==> src/rtl/stall_sequencer_if.sv <==
// Core-facing bundle for stall_sequencer: the core presents next_pc and
// jbr_taken, the sequencer returns stall, end-of-program status and CPI counters.
interface stall_sequencer_if #(
  parameter int CNT_W = 32
);
  // Handshake: there is no valid/ready pair. next_pc and jbr_taken are sampled
  // on every rising clk edge, and every output is a register that reflects the
  // decision made at the previous edge. The core obeys stall in the same cycle
  // that stall is high.
  logic [31:0]      next_pc;
  logic             jbr_taken;
  logic             stall;
  logic             halted;
  logic             done;
  logic [CNT_W-1:0] cycle_cnt;
  logic [CNT_W-1:0] stall_cnt;
  logic [1:0]       state_dbg;

  modport master (
    output next_pc, jbr_taken,
    input  stall, halted, done, cycle_cnt, stall_cnt, state_dbg
  );

  modport slave (
    input  next_pc, jbr_taken,
    output stall, halted, done, cycle_cnt, stall_cnt, state_dbg
  );
endinterface

==> src/rtl/stall_sequencer.sv <==
// Stall and end-of-program controller for the pipelined MIPS core.
// Generates the core stall (off / fixed burst / LFSR random with a cap on
// consecutive stalls), spots the halt PC, lets the pipeline drain, then raises
// a sticky done. Also counts run cycles and stall cycles for CPI measurement.
module stall_sequencer #(
  parameter int          MODE         = 1,
  parameter int          STALL_CYCLES = 4,
  parameter int          RAND_THRESH  = 4,
  parameter logic [15:0] LFSR_SEED    = 16'hACE1,
  parameter logic [31:0] HALT_PC      = 32'h8008_8008,
  parameter int          DRAIN_CYCLES = 2,
  parameter int          CNT_W        = 32
) (
  input logic              clk,
  input logic              rst,
  stall_sequencer_if.slave bus
);

  // Reject configurations the stall logic cannot honour.
  if (LFSR_SEED == 16'h0000) begin : g_bad_seed
    $fatal(1, "stall_sequencer: LFSR_SEED must be nonzero");
  end
  if (STALL_CYCLES == 0 && MODE != 0) begin : g_bad_cycles
    $fatal(1, "stall_sequencer: STALL_CYCLES must be nonzero when stalling");
  end

  typedef enum logic [1:0] {
    ST_RUN   = 2'd0,
    ST_DRAIN = 2'd1,
    ST_DONE  = 2'd2
  } state_t;

  localparam logic [3:0]       CAP     = 4'(STALL_CYCLES);
  localparam logic [4:0]       THRESH  = 5'(RAND_THRESH);
  localparam logic [8:0]       DRAIN_N = 9'(DRAIN_CYCLES);
  localparam logic [CNT_W-1:0] CNT_MAX = {CNT_W{1'b1}};

  state_t           state;
  logic             stall_q;
  logic             halted_q;
  logic             done_q;
  logic [CNT_W-1:0] cycle_q;
  logic [CNT_W-1:0] stall_cnt_q;
  logic [3:0]       cnt;
  logic [15:0]      lfsr;
  logic [7:0]       drain_cnt;

  logic             lfsr_fb;
  logic             rand_hit;
  logic             run_stall;
  logic             halt_hit;
  logic             drain_last;

  // Next-cycle decisions: stall request while running, halt detect, drain end.
  always_comb begin
    lfsr_fb    = lfsr[15] ^ lfsr[13] ^ lfsr[12] ^ lfsr[10];
    rand_hit   = {1'b0, lfsr[3:0]} < THRESH;
    halt_hit   = (bus.next_pc == HALT_PC);
    // Adding one before the compare makes DRAIN_CYCLES=0 finish on the first
    // drain edge, and a count of N finish on the Nth drain edge.
    drain_last = (({1'b0, drain_cnt} + 9'd1) >= DRAIN_N);
    run_stall  = 1'b0;
    case (MODE)
      1:       run_stall = !bus.jbr_taken && (cnt != CAP);
      2:       run_stall = rand_hit && (cnt < CAP) && !bus.jbr_taken;
      default: run_stall = 1'b0;
    endcase
  end

  // RUN -> DRAIN -> DONE sequencer with all outputs registered alongside state.
  always_ff @(posedge clk) begin
    if (rst) begin
      state       <= ST_RUN;
      stall_q     <= 1'b0;
      halted_q    <= 1'b0;
      done_q      <= 1'b0;
      cycle_q     <= '0;
      stall_cnt_q <= '0;
      cnt         <= 4'd0;
      lfsr        <= LFSR_SEED;
      drain_cnt   <= 8'd0;
    end else begin
      case (state)
        ST_RUN: begin
          if (cycle_q != CNT_MAX) cycle_q <= cycle_q + CNT_W'(1);
          if (stall_q && stall_cnt_q != CNT_MAX) stall_cnt_q <= stall_cnt_q + CNT_W'(1);
          lfsr <= {lfsr[14:0], lfsr_fb};
          if (halt_hit) begin
            // Halt beats every stall rule so the drain starts immediately.
            state     <= ST_DRAIN;
            halted_q  <= 1'b1;
            stall_q   <= 1'b0;
            cnt       <= 4'd0;
            drain_cnt <= 8'd0;
          end else begin
            stall_q <= run_stall;
            cnt     <= run_stall ? cnt + 4'd1 : 4'd0;
          end
        end
        ST_DRAIN: begin
          if (cycle_q != CNT_MAX) cycle_q <= cycle_q + CNT_W'(1);
          if (stall_q && stall_cnt_q != CNT_MAX) stall_cnt_q <= stall_cnt_q + CNT_W'(1);
          stall_q   <= 1'b0;
          drain_cnt <= drain_cnt + 8'd1;
          if (drain_last) begin
            state  <= ST_DONE;
            done_q <= 1'b1;
          end
        end
        default: begin
          // DONE: everything frozen until reset.
          stall_q <= 1'b0;
        end
      endcase
    end
  end

  assign bus.stall     = stall_q;
  assign bus.halted    = halted_q;
  assign bus.done      = done_q;
  assign bus.cycle_cnt = cycle_q;
  assign bus.stall_cnt = stall_cnt_q;
  assign bus.state_dbg = state;

endmodule
==> src/flat_wrapper.sv <==
// flat-port wrapper written by rule: the top's interface ports become plain ports
module stall_sequencer_flat 
#(
  parameter int          MODE         = 1,
  parameter int          STALL_CYCLES = 4,
  parameter int          RAND_THRESH  = 4,
  parameter logic [15:0] LFSR_SEED    = 16'hACE1,
  parameter logic [31:0] HALT_PC      = 32'h8008_8008,
  parameter int          DRAIN_CYCLES = 2,
  parameter int          CNT_W        = 32
)
  (clk, rst, bus_next_pc, bus_jbr_taken, bus_stall, bus_halted, bus_done, bus_cycle_cnt, bus_stall_cnt, bus_state_dbg);
  stall_sequencer_if #(.CNT_W(CNT_W)) bus_i ();
  input logic clk;
  input logic rst;
  input wire logic [$bits(bus_i.next_pc)-1:0] bus_next_pc;
  input wire logic [$bits(bus_i.jbr_taken)-1:0] bus_jbr_taken;
  output wire logic [$bits(bus_i.stall)-1:0] bus_stall;
  output wire logic [$bits(bus_i.halted)-1:0] bus_halted;
  output wire logic [$bits(bus_i.done)-1:0] bus_done;
  output wire logic [$bits(bus_i.cycle_cnt)-1:0] bus_cycle_cnt;
  output wire logic [$bits(bus_i.stall_cnt)-1:0] bus_stall_cnt;
  output wire logic [$bits(bus_i.state_dbg)-1:0] bus_state_dbg;
  assign bus_i.next_pc = bus_next_pc;
  assign bus_i.jbr_taken = bus_jbr_taken;
  assign bus_stall = bus_i.stall;
  assign bus_halted = bus_i.halted;
  assign bus_done = bus_i.done;
  assign bus_cycle_cnt = bus_i.cycle_cnt;
  assign bus_stall_cnt = bus_i.stall_cnt;
  assign bus_state_dbg = bus_i.state_dbg;
  stall_sequencer #(.MODE(MODE), .STALL_CYCLES(STALL_CYCLES), .RAND_THRESH(RAND_THRESH), .LFSR_SEED(LFSR_SEED), .HALT_PC(HALT_PC), .DRAIN_CYCLES(DRAIN_CYCLES), .CNT_W(CNT_W)) u_core (.clk(clk), .rst(rst), .bus(bus_i));
endmodule
==> config.mk <==
export PLATFORM = asap7
export DESIGN_NAME = stall_sequencer_flat
export DESIGN_NICKNAME = d
export VERILOG_FILES = /design/src/rtl/stall_sequencer_if.sv /design/src/rtl/stall_sequencer.sv /design/src/flat_wrapper.sv
export SDC_FILE = /design/constraint.sdc
export NUM_CORES = 1
export LEC_CHECK = 0
export BUFFER_PORTS_ARGS = -buffer_cell BUFx2_ASAP7_75t_R
export CAP_MARGIN = 20
export CORE_AREA = 1 1 11.2 11.4
export CORNER = TC
export DETAILED_ROUTE_END_ITERATION = 7
export DIE_AREA = 0 0 12.2 12.4
export PLACE_DENSITY = 0.95
export SYNTH_ARGS = -nofsm -noshare
export SYNTH_HDL_FRONTEND = slang
export SYNTH_SLANG_ARGS = --single-unit
==> constraint.sdc <==
# times in ps, capacitances in fF
create_clock -name clk -period 825 [get_ports clk]
set_clock_uncertainty 5 [all_clocks]
set_input_delay 41.25 -clock clk [delete_from_list [all_inputs] [get_ports clk]]
set_output_delay 41.25 -clock clk [all_outputs]
set_load 1 [all_outputs]
# Word level (Yosys, flattened, before mapping)
# Cells that the tools add are included.
[totals]
register_bits = 81
output_inout_bits = 69
word_cells = 42
[op_classes]
n_addsub = 5
magnitude_cmp = 1
n_eq_ne = 7
mux = 7
bitwise = 1
n_reduce_logical = 13
[ops]
columns = ["cell", "n"]
rows = [
  ["adder 32 x 1 -> 32 bit (second input constant)", 2],
  ["!= test 32 bit (second input constant)", 2],
  ["== test 32 bit (second input constant)", 1],
  ["case mux 8 bit (2 select lines)", 1],
  ["AND reduction 2 bit", 5],
  ["adder 8 x 1 -> 9 bit (second input constant)", 1],
  ["greater-or-equal comparator 9 x 2 -> 1 bit (second input constant)", 1],
  ["adder 8 x 1 -> 8 bit (second input constant)", 1],
  ["two-way mux 4 bit", 2],
  ["two-way mux 8 bit", 1],
  ["adder 4 x 1 -> 4 bit (second input constant)", 1],
  ["two-way mux 2 bit", 2],
  ["!= test 2 x 1 -> 1 bit (second input constant)", 2],
  ["!= test 4 x 3 -> 1 bit (second input constant)", 1],
  ["case mux 2 bit (2 select lines)", 1],
  ["AND reduction 3 bit", 1],
  ["OR reduction 3 bit", 1],
  ["== test 2 x 1 -> 1 bit (second input constant)", 1],
  ["logical AND 1 bit", 2],
  ["zero test 2 bit", 1],
  ["nonzero test 2 bit", 1],
  ["OR reduction 2 bit", 1],
  ["zero test 1 bit", 1],
  ["inverter 1 bit", 1],
]

# Depth between registers and ports, before layout
# Gate-level depths: netlist of the first run.
[depth]
ltp_word = 4
ltp_mapped = 7
mapped_depth_nobuf = 6

# Worst setup path before layout of the first run
# OpenSTA, ideal clock, no wires.
[synth_timing]
kind = "flip-flop to flip-flop"
start = "register u_core.stall_cnt_q[2] (netlist: u_core.bus.stall_cnt[2])"
end = "register u_core.stall_cnt_q[26] (netlist: u_core.bus.stall_cnt[26])"
setup_time_ps = 20.2
arrival_time_ps = 319.8
t_required_ps = 799.8
setup_slack_ps = 480.0
stages_incl_launch_ff = 7
path_buffers = 0
period_less_slack_ps = 345.0
path_cell_list = "DFFHQNx1 -> OR5x1 -> OR3x1 -> OR5x1 -> OR4x1 -> OAI21x1 -> OA211x2"
[synth_between]
elab_chain_len = 3
elab_cells_between_ends = 4
cone_classes = "add/sub (1); eq/ne (1); reduce/logical (2)"
[synth_lines]
columns = ["element", "line", "rtl"]
rows = [
  ["start, declared", "stall_sequencer.sv:43", "logic [CNT_W-1:0] stall_cnt_q;"],
  ["start signal, assigned", "stall_sequencer.sv:86", "if (stall_q && stall_cnt_q != CNT_MAX) stall_cnt_q <= stall_cnt_q + CNT_W'(1);"],
  ["start signal, assigned", "stall_sequencer.sv:102", "if (stall_q && stall_cnt_q != CNT_MAX) stall_cnt_q <= stall_cnt_q + CNT_W'(1);"],
  ["parallel branches: the longest is 3 deep, another holds adder 32 x 1 -> 32 bit", "n/a", ""],
]
# Several ways; the timed one is not identified.
# A chain may end at the register's enable or synchronous reset.

# Worst setup path after layout of the first run
[layout_timing]
start = "register u_core.stall_cnt_q[0] (netlist: u_core.bus.stall_cnt[0])"
end = "register u_core.stall_cnt_q[26] (netlist: u_core.bus.stall_cnt[26])"
# The elaborated chain is that of the path after synthesis.

==> flow_summary_export.csv, run 1 <==
group,metric,value,unit
outcome,run_status,"finished clean",
synthesis,syn_area,61.08,sq um
power,power_leakage,68.39,nW
synthesis,syn_nets,529,
synthesis,synth-seq-cells,81,
cts,clock-sinks,81,
global_route,grt_first_pass_wirelength,1.984,mm
sta,max_clock_freq,2.670,GHz
setup_path,r2r_setup_slack,450,ps
setup_path,r2r_cells,6,
floorplan,fp-row-count,38,
cts,cts_tree,"done",
sta,tns,0,ps
setup_path,reg2reg_to,"u_core.bus.stall_cnt[26]",
global_route,grt_overflow_total,0,
synthesis,yosys-top-cells-area,"DFFHQNx1 39%, OR4x1 6.7%, INVx1 6.3%",
cts,cts_buffers,9,
setup_path,cp-endpoint,"u_core.bus.stall_cnt[26]",
cts,postCtsSetupBuffers,0,
synthesis,synth_top_flop_cell,"DFFHQNx1",
sta,report.final.slew_viol_count,0,
setup_path,critPathKind,"reg -> reg",
route,vias_per_cell,6.935,
power,pwr_density_cell,2712,nW/um^2
placement,dp.final_hpwl,940.8,um
sta,period_minus_slack,374.6,ps
flow_run,cap_violations,0,
synthesis,synth.distinct_cells,30,
min_path,hold_path.class,"in -> reg",
global_route,grt_pass1_vias,4558,
route,drtIter0Drc,113,
final_layout,antenna_cells,0,
floorplan,io_pins,104,
final_layout,mostFrequentLayoutCell,"BUFx2",
placement,routabilityCongestion,0.5661,
synthesis,synth_seq_area_share,38.67,%
cts,cts_resized,0,
synthesis,yosys.area.top_type,"DFFHQNx1",
route,drc,0,
route,antenna_left,0,
sta,worst_pin_slew,213.5,ps
final_layout,post-route-util,68.48,%
synthesis,async_flop_share,0,%
global_route,grt_use_total,9.892,%
route,first_pass_iters,3,
cts,clk_latency,68,ps
final_layout,mostFrequentLayoutCells,"112 x BUFx2, 87 x INVx1, 81 x DFFHQNx1",
route,routedWlPerCell,1.783,um
final_layout,final_nets,631,
floorplan,dieWidth,12.20,um
cts,cts_hold_buf,0,
floorplan,fp.dieH,12.40,um
sta,finalCritPeriodShare,45.41,%
synthesis,yosysWarnings,1,
cts,path_clk_slew,42,ps
cts,clockRootBuffer,"BUFx2",
setup_path,end_kind,"flop",
sta,setup_viol,0,
setup_path,crit_path_max_fanout,7,
synthesis,avgSynthCellArea,0.1236,sq um
sta,rsz0062_at_grt,"false",
sta,max-slew-margin-rel,33.27,%
setup_path,critPathRequiredTime,876,ps
global_route,grt_start_max_net_pins,62,
final_layout,drive_gt1_share,33.94,%
synthesis,syn_inst,494,
sta,hold_viol,0,
cts,cts_buffer_depth,2,
cts,htreeDepth,3,
floorplan,design.core.area,104.2,sq um
setup_path,cp_data_arrival_time,425,ps
final_layout,area_delta_synth_final,16.78,%
setup_path,regToRegStartpoint,"u_core.bus.stall_cnt[0]",
synthesis,synth_top_area_share,38.67,%
floorplan,start_util,58.64,%
route,via_count,4695,
route,routed_wl,1.207,mm
setup_path,crit_start,"u_core.bus.stall_cnt[0]",
placement,numPortBuffers,103,
power,peakVddDrop,1.452,mV
floorplan,fp.dieArea,151.3,sq um
setup_path,start_kind,"flop",
[power by group]
part / switching [W] / leakage (nW) / total (W) / internal [W]
sequential: 0.000000960 / 17.8 / 0.000117 / 0.000116
combinational: 0.00000486 / 48.9 / 0.00000938 / 0.00000447
clock: 0.0000430 / 1.74 / 0.0000673 / 0.0000243
[per-layer routing]
| layer | GRT usage [%] | routed length [um] | vias up |
|---|---|---|---|
| M6 | 0 | 0 | 0 |
| M3 | 20.76 | 613 | 291 |
| M4 | 4.316 | 141 | 65 |
| M1 | - | - | 1890 |
| M7 | 0 | 0 | - |
| M2 | 19.49 | 399 | 2449 |
| M5 | 3.818 | 53 | 0 |
[final cells by class]
type | count | area, sq um
Clock buffer | 11 | 1.064
Clock inverter | 5 | 0.4374
Fill cell | 529 | 32.83
Inverter | 88 | 3.864
Multi-Input combinational cell | 313 | 32.62
Sequential cell | 81 | 23.62
Tap cell | 76 | 2.216
Timing Repair Buffer | 103 | 7.509
[cells by family (layout without fill, tap and decap cells)]
kind of cell | after synthesis | count (layout) | synth area share [%]
xor+xnor | 21 | 21 | 5.586
buf+inv | 100 | 207 | 7.926
flops | 81 | 81 | 38.67
simple gates | 212 | 212 | 32.75
compound gates | 80 | 80 | 15.06
[metrics by stage]
step	setup slack, ps	total power, W	hold slack, ps	cells	area [sq um]
3_5_place_dp	458.3	0.0001316	50.41	661	69.82
6_report	450.4	0.0001934	6.459	677	71.33
3_3_place_gp	462.3	0.0001313	48.75	661	69.82
2_1_floorplan	480.0	0.0001280	45.35	494	61.08
5_1_grt	444.0	0.0001978	1.501	677	71.33
4_1_cts	454.2	0.0001937	4.115	677	71.33
[synthesized netlist by cell type, types with 11 or more instances]
cell type / n
OAI21x1: 21
OR4x1: 40
XNOR2x2: 18
DFFHQNx1: 81
OA211x2: 11
AOI21x1: 11
AO21x1: 14
INVx1: 88
OR3x1: 41
NAND2x1: 21
OR2x2: 17
AND2x2: 21
OA21x2: 14
NOR2x1: 19
AND3x1: 27
[registers in the layout (all words and copies together) (netlist names)]
| register | cells |
|---|---|
| u_core.cnt | 4 |
| u_core.bus.cycle_cnt | 32 |
| u_core.bus.stall | 1 |
| u_core.bus.stall_cnt | 32 |
| u_core.bus.halted | 1 |
| u_core.bus.state_dbg | 2 |
| u_core.drain_cnt | 8 |
| u_core.bus.done | 1 |
[worst min path at each step]
stage,start,to,depth (start not counted),slack (ps)
after floorplan,rst,u_core.bus.cycle_cnt[28],2,45
after global placement,u_core.bus.halted,u_core.bus.halted,1,49
after detailed placement,u_core.bus.halted,u_core.bus.halted,1,50
after CTS,bus_jbr_taken,u_core.bus.stall,4,4
after global routing,bus_jbr_taken,u_core.bus.stall,4,2
final,bus_jbr_taken,u_core.bus.stall,4,6
[worst max-delay path, stage by stage (launching register included)]
cell,delay [ps]
DFFHQNx1,83
OR5x1,66
OR3x1,47
OR5x1,62
OR4x1,54
OAI21x1,16
OA211x2,28
Note: power is estimated with default switching activity, not from simulation.
==> run 2: changes to the inputs <==
- CORE_AREA: 1 1 11.2 11.4 -> 1 1 12.2 12.4
- DIE_AREA: 0 0 12.2 12.4 -> 0 0 13.2 13.4
- PLACE_DENSITY: 0.95 -> 0.88
- clock period: 825 -> 315 ps (I/O delays scaled with it)
==> flow_summary_export.csv, run 2 (same netlist as run 1, synthesis figures left out) <==
group,metric,value,unit
setup_path,critPathRequiredTime,367,ps
sta,finalCritPeriodShare,103.8,%
setup_path,cp_data_arrival_time,379,ps
power,peakVddDrop,4.271,mV
cts,clk_latency,65,ps
global_route,grt_use_total,9.560,%
route,via_count,5190,
route,antenna_left,0,
power,power_leakage,86.12,nW
route,vias_per_cell,6.784,
route,drtIter0Drc,81,
setup_path,critPathMaxStageDelay,60,ps
route,wl_m3,692,um
sta,setup_viol,14,
cts,cts_buffer_depth,2,
sta,hold_viol,0,
placement,dp.final_hpwl,1.059,mm
global_route,grt_pass1_vias,5047,
setup_path,cp_num_buf_inv,0,
placement,dp.cells,738,
floorplan,fp-row-count,41,
setup_path,critPathKind,"reg -> reg",
cts,clockRootBuffer,"BUFx4",
route,drt-m2-wl,484,um
sta,setup_slack,-12.03,ps
cts,path_clk_slew,27,ps
setup_path,worstPathCellList,"OR4x1 > OR5x1 > OR4x1 > OR3x1 > XNOR2x2 > AND2x2",
floorplan,fp.dieH,13.40,um
setup_path,crit_path_max_fanout,5,
sta,max-slew-margin-rel,53.75,%
cts,clock-sinks,81,
route,first_pass_iters,4,
sta,report.final.slew_viol_count,0,
cts,cts_buffers,9,
floorplan,io_pins,104,
setup_path,start_kind,"flop",
final_layout,antenna_cells,0,
final_layout,mostFrequentLayoutCell,"BUFx2",
min_path,hold_path.class,"in -> reg",
placement,place_area,76.33,sq um
sta,period_minus_slack,327.0,ps
sta,rsz0062_at_grt,"true",
sta,max_clock_freq,3.058,GHz
final_layout,fin_area,79.69,sq um
final_layout,fin_cells,765,
floorplan,design.core.area,123.1,sq um
placement,routabilityCongestion,0.5847,
setup_path,crit_family,"simple AND/OR/NAND/NOR gates",
outcome,run_status,"finished, violations left",
route,routed_wl,1.395,mm
global_route,grt_overflow_total,0,
power,pwr_density_cell,7077,nW/um^2
global_route,grt_start_max_net_pins,39,
floorplan,fp.dieArea,176.9,sq um
cts,htreeDepth,3,
floorplan,dieWidth,13.20,um
route,routedWlPerCell,1.824,um
route,wl_m4,170,um
outcome,violations,"setup timing",
final_layout,drive_gt1_share,42.75,%
floorplan,start_util,49.60,%
global_route,grt_first_pass_wirelength,2.236,mm
setup_path,end_kind,"flop",
setup_path,cpMostUsedCell,"OR4x1",
final_layout,area_delta_synth_final,30.48,%
final_layout,mostFrequentLayoutCells,"104 x BUFx2, 87 x INVx1, 81 x DFFHQNx1",
sta,worst_pin_slew,148.0,ps
placement,numPortBuffers,103,
final_layout,final_nets,713,
flow_run,cap_violations,0,
cts,cts_tree,"done",
route,drc,0,
setup_path,slowest_stage,"OR5x1",
[run 2: metal layers]
layer  part of all wire [%]  up-vias  GRT usage, %
M1                        -     2056             -
M2                       35     2719         19.93
M3                       50      365         19.30
M4                       12       50         4.075
M5                      3.4        0         3.491
M6                        0        0             0
M7                        0        -             0
[run 2: repair_timing]
action                                  in CTS  in global routing
setup buffers                                3                  6
cloned                                       1                  0
pin swaps                                   10                 17
hold buffers                                 1                  0
endpoints found under the setup margin      28                 32
resized for setup                            1                  5
endpoints found under the hold margin        5                  0
[run 2: layout make-up]
class	count	area (sq um)
fillers	608	43.45
multi-input cells	314	33.07
flip-flops and latches	81	23.62
repair buffers	184	14.64
inverters	88	3.864
well taps	82	2.391
clock buffers	12	1.764
clock inverters	4	0.3499
[run 2: metrics by stage]
step                util, %  TNS (ps)  hold slack, ps  setup WS [ps]  power (W)
floorplan                 -    -347.6           19.85         -26.66  0.0003353
global placement      61.98    -103.5           49.03         -13.89  0.0003472
detailed placement    61.98    -205.8           49.30         -19.56  0.0003479
CTS                   64.07    -37.59          0.5082         -9.692  0.0005654
global route          64.72    -190.9         -0.4318         -17.87  0.0005768
finish                64.72    -69.85           2.196         -12.03  0.0005640
[run 2: report_power, final]
group          internal (W)  leakage [nW]  switching, W
combinational     0.0000144          65.6     0.0000149
clock              0.000116          2.81      0.000113
sequential         0.000304          17.8    0.00000122
[run 2: final timing paths]
path / startpoint / endpoint / slack (ps) / cells after the start
worst max register to register: u_core.bus.cycle_cnt[10] / u_core.bus.cycle_cnt[24] / -12 / 6
worst max-delay path: u_core.bus.cycle_cnt[10] / u_core.bus.cycle_cnt[24] / -12 / 6
worst min-delay path: rst / u_core.cnt[0] / 2 / 3
worst min register to register: u_core.bus.halted / u_core.bus.halted / 49 / 1
[run 2: tightest hold or removal path: cells and delay by family]
| family | cells | cell delay (ps) |
|---|---|---|
| AO/OA/AOI/OAI | 1 | 15 |
| buffers and inverters | 2 | 54 |
==> run 3: changes to the inputs <==
- PLACE_DENSITY: 0.88 -> 0.79
==> flow_summary_export.csv, run 3 (same netlist as run 1, synthesis figures left out) <==
group,metric,value,unit
sta,worst_pin_slew,144.0,ps
sta,finalCritPeriodShare,106.5,%
placement,routabilityCongestion,0.5813,
setup_path,critPathKind,"reg -> reg",
final_layout,drive_gt1_share,42.65,%
sta,max_clock_freq,2.981,GHz
flow_run,cap_violations,0,
setup_path,cp_data_arrival_time,383,ps
placement,numPortBuffers,103,
global_route,grt_pass1_vias,4868,
sta,period_minus_slack,335.4,ps
sta,report.final.slew_viol_count,0,
placement,dp.final_hpwl,1.040,mm
cts,path_clk_slew,25,ps
final_layout,mostFrequentLayoutCell,"BUFx2",
setup_path,crit_path_max_fanout,6,
final_layout,seq_area,23.62,sq um
floorplan,io_pins,104,
final_layout,multi_input_area,32.94,sq um
sta,setup_viol,27,
final_layout,fin_cells,769,
floorplan,start_util,49.60,%
final_layout,post-route-util,64.61,%
route,routedWlPerCell,1.726,um
final_layout,nFillCells,653,
sta,setup_slack,-20.45,ps
sta,holdWs,3.268,ps
sta,rsz0062_at_grt,"true",
global_route,grt_start_max_net_pins,39,
setup_path,critPathRequiredTime,363,ps
route,via_count,5105,
final_layout,mostFrequentLayoutCells,"104 x BUFx2, 87 x INVx1, 82 x BUFx3",
cts,htreeDepth,3,
floorplan,fp-row-count,41,
sta,hold_viol,0,
global_route,busiest_layer,"M2",
global_route,grt_use_total,9.264,%
floorplan,design.core.area,123.1,sq um
cts,clock-sinks,81,
final_layout,antenna_cells,0,
outcome,violations,"setup timing",
global_route,use_m3,18.77,%
final_layout,area_delta_synth_final,30.27,%
power,pwr_density_cell,6499,nW/um^2
setup_path,start_kind,"flop",
placement,dp.cells,741,
route,drc,0,
outcome,run_status,"finished, violations left",
route,antenna_left,0,
global_route,use_m2,19.61,%
cts,cts_buffers,9,
route,routed_wl,1.327,mm
final_layout,final_nets,718,
setup_path,end_kind,"flop",
power,power_leakage,86.54,nW
cts,clockRootBuffer,"BUFx4",
cts,clk_latency,65,ps
global_route,grt_overflow_total,0,
cts,cts_buffer_depth,2,
cts,cts_tree,"done",
global_route,grt.m4_usage,3.919,%
route,first_pass_iters,4,
floorplan,dieWidth,13.20,um
floorplan,fp.dieH,13.40,um
min_path,hold_path.class,"in -> reg",
power,peakVddDrop,3.995,mV
sta,max-slew-margin-rel,55.00,%
floorplan,fp.dieArea,176.9,sq um
global_route,grt_first_pass_wirelength,2.152,mm
route,vias_per_cell,6.638,
route,drtIter0Drc,82,
[run 3: cell types whose count changed in the layout (fill, tap and decap cells not counted)]
cell     change
BUFx10       -1
BUFx24       -1
BUFx3        +3
BUFx4f       +1
BUFx6f       +2
INVx3        +1
INVx5        -1
NAND2x1      +1
NAND2x2      -1
NOR2x1       +1
NOR2x2       -1
OR3x1        +1
OR3x2        -1
[run 3: path summary, 6_finish.rpt]
kind,cells past startpoint,to,startpoint,slack [ps]
max,6,u_core.bus.cycle_cnt[24],u_core.bus.cycle_cnt[8],-20
min,3,u_core.bus.halted,rst,3
max reg2reg,6,u_core.bus.cycle_cnt[24],u_core.bus.cycle_cnt[8],-20
min reg2reg,1,u_core.bus.halted,u_core.bus.halted,49
[run 3: what timing repair did]
action	4_1_cts	5_1_grt
gates resized for setup	1	3
hold buffers	1	0
endpoints found under the setup margin	31	38
gates cloned	1	0
pin swaps	14	22
hold endpoints to repair	4	0
setup buffers	1	10
[run 3: routing by layer]
layer	vias to the layer above	wire (um)
M1	2066	-
M2	2675	488
M3	310	654
M4	54	146
M5	0	39
M6	0	0
M7	-	0
[run 3: where the power goes]
group	leakage [nW]	switching [W]	internal, W
registers	17.8	0.00000123	0.000304
clock network	1.88	0.000106	0.0000763
logic	66.9	0.0000147	0.0000144
[run 3: cell type report]
cell class,instances,area share [%]
clock buffer,11,1.558
tap,82,3.005
clock inverter,4,0.4032
timing repair buffer,189,19.09
multi-input combinational,314,41.40
inverter,88,4.856
sequential,81,29.69
[run 3: stage by stage]
stage                     setup WS (ps)  area (sq um)  power [W]  TNS (ps)
final                            -20.45         79.56  0.0005171    -206.4
after global routing             -25.26         79.56  0.0005311    -414.8
after CTS                        -18.83         78.48  0.0005195    -153.5
after detailed placement         -22.54         76.65  0.0003477    -282.4
after global placement           -16.74         76.65  0.0003473    -159.9
after floorplan                  -26.66         61.16  0.0003353    -347.6
[run 3: worst max-delay path: stages, from the launching register on]
cell,delay (ps)
DFFHQNx1,56
OR4x1,47
OR5x1,66
OR4x1,53
OR3x1,42
XNOR2x2,32
AND2x2,19
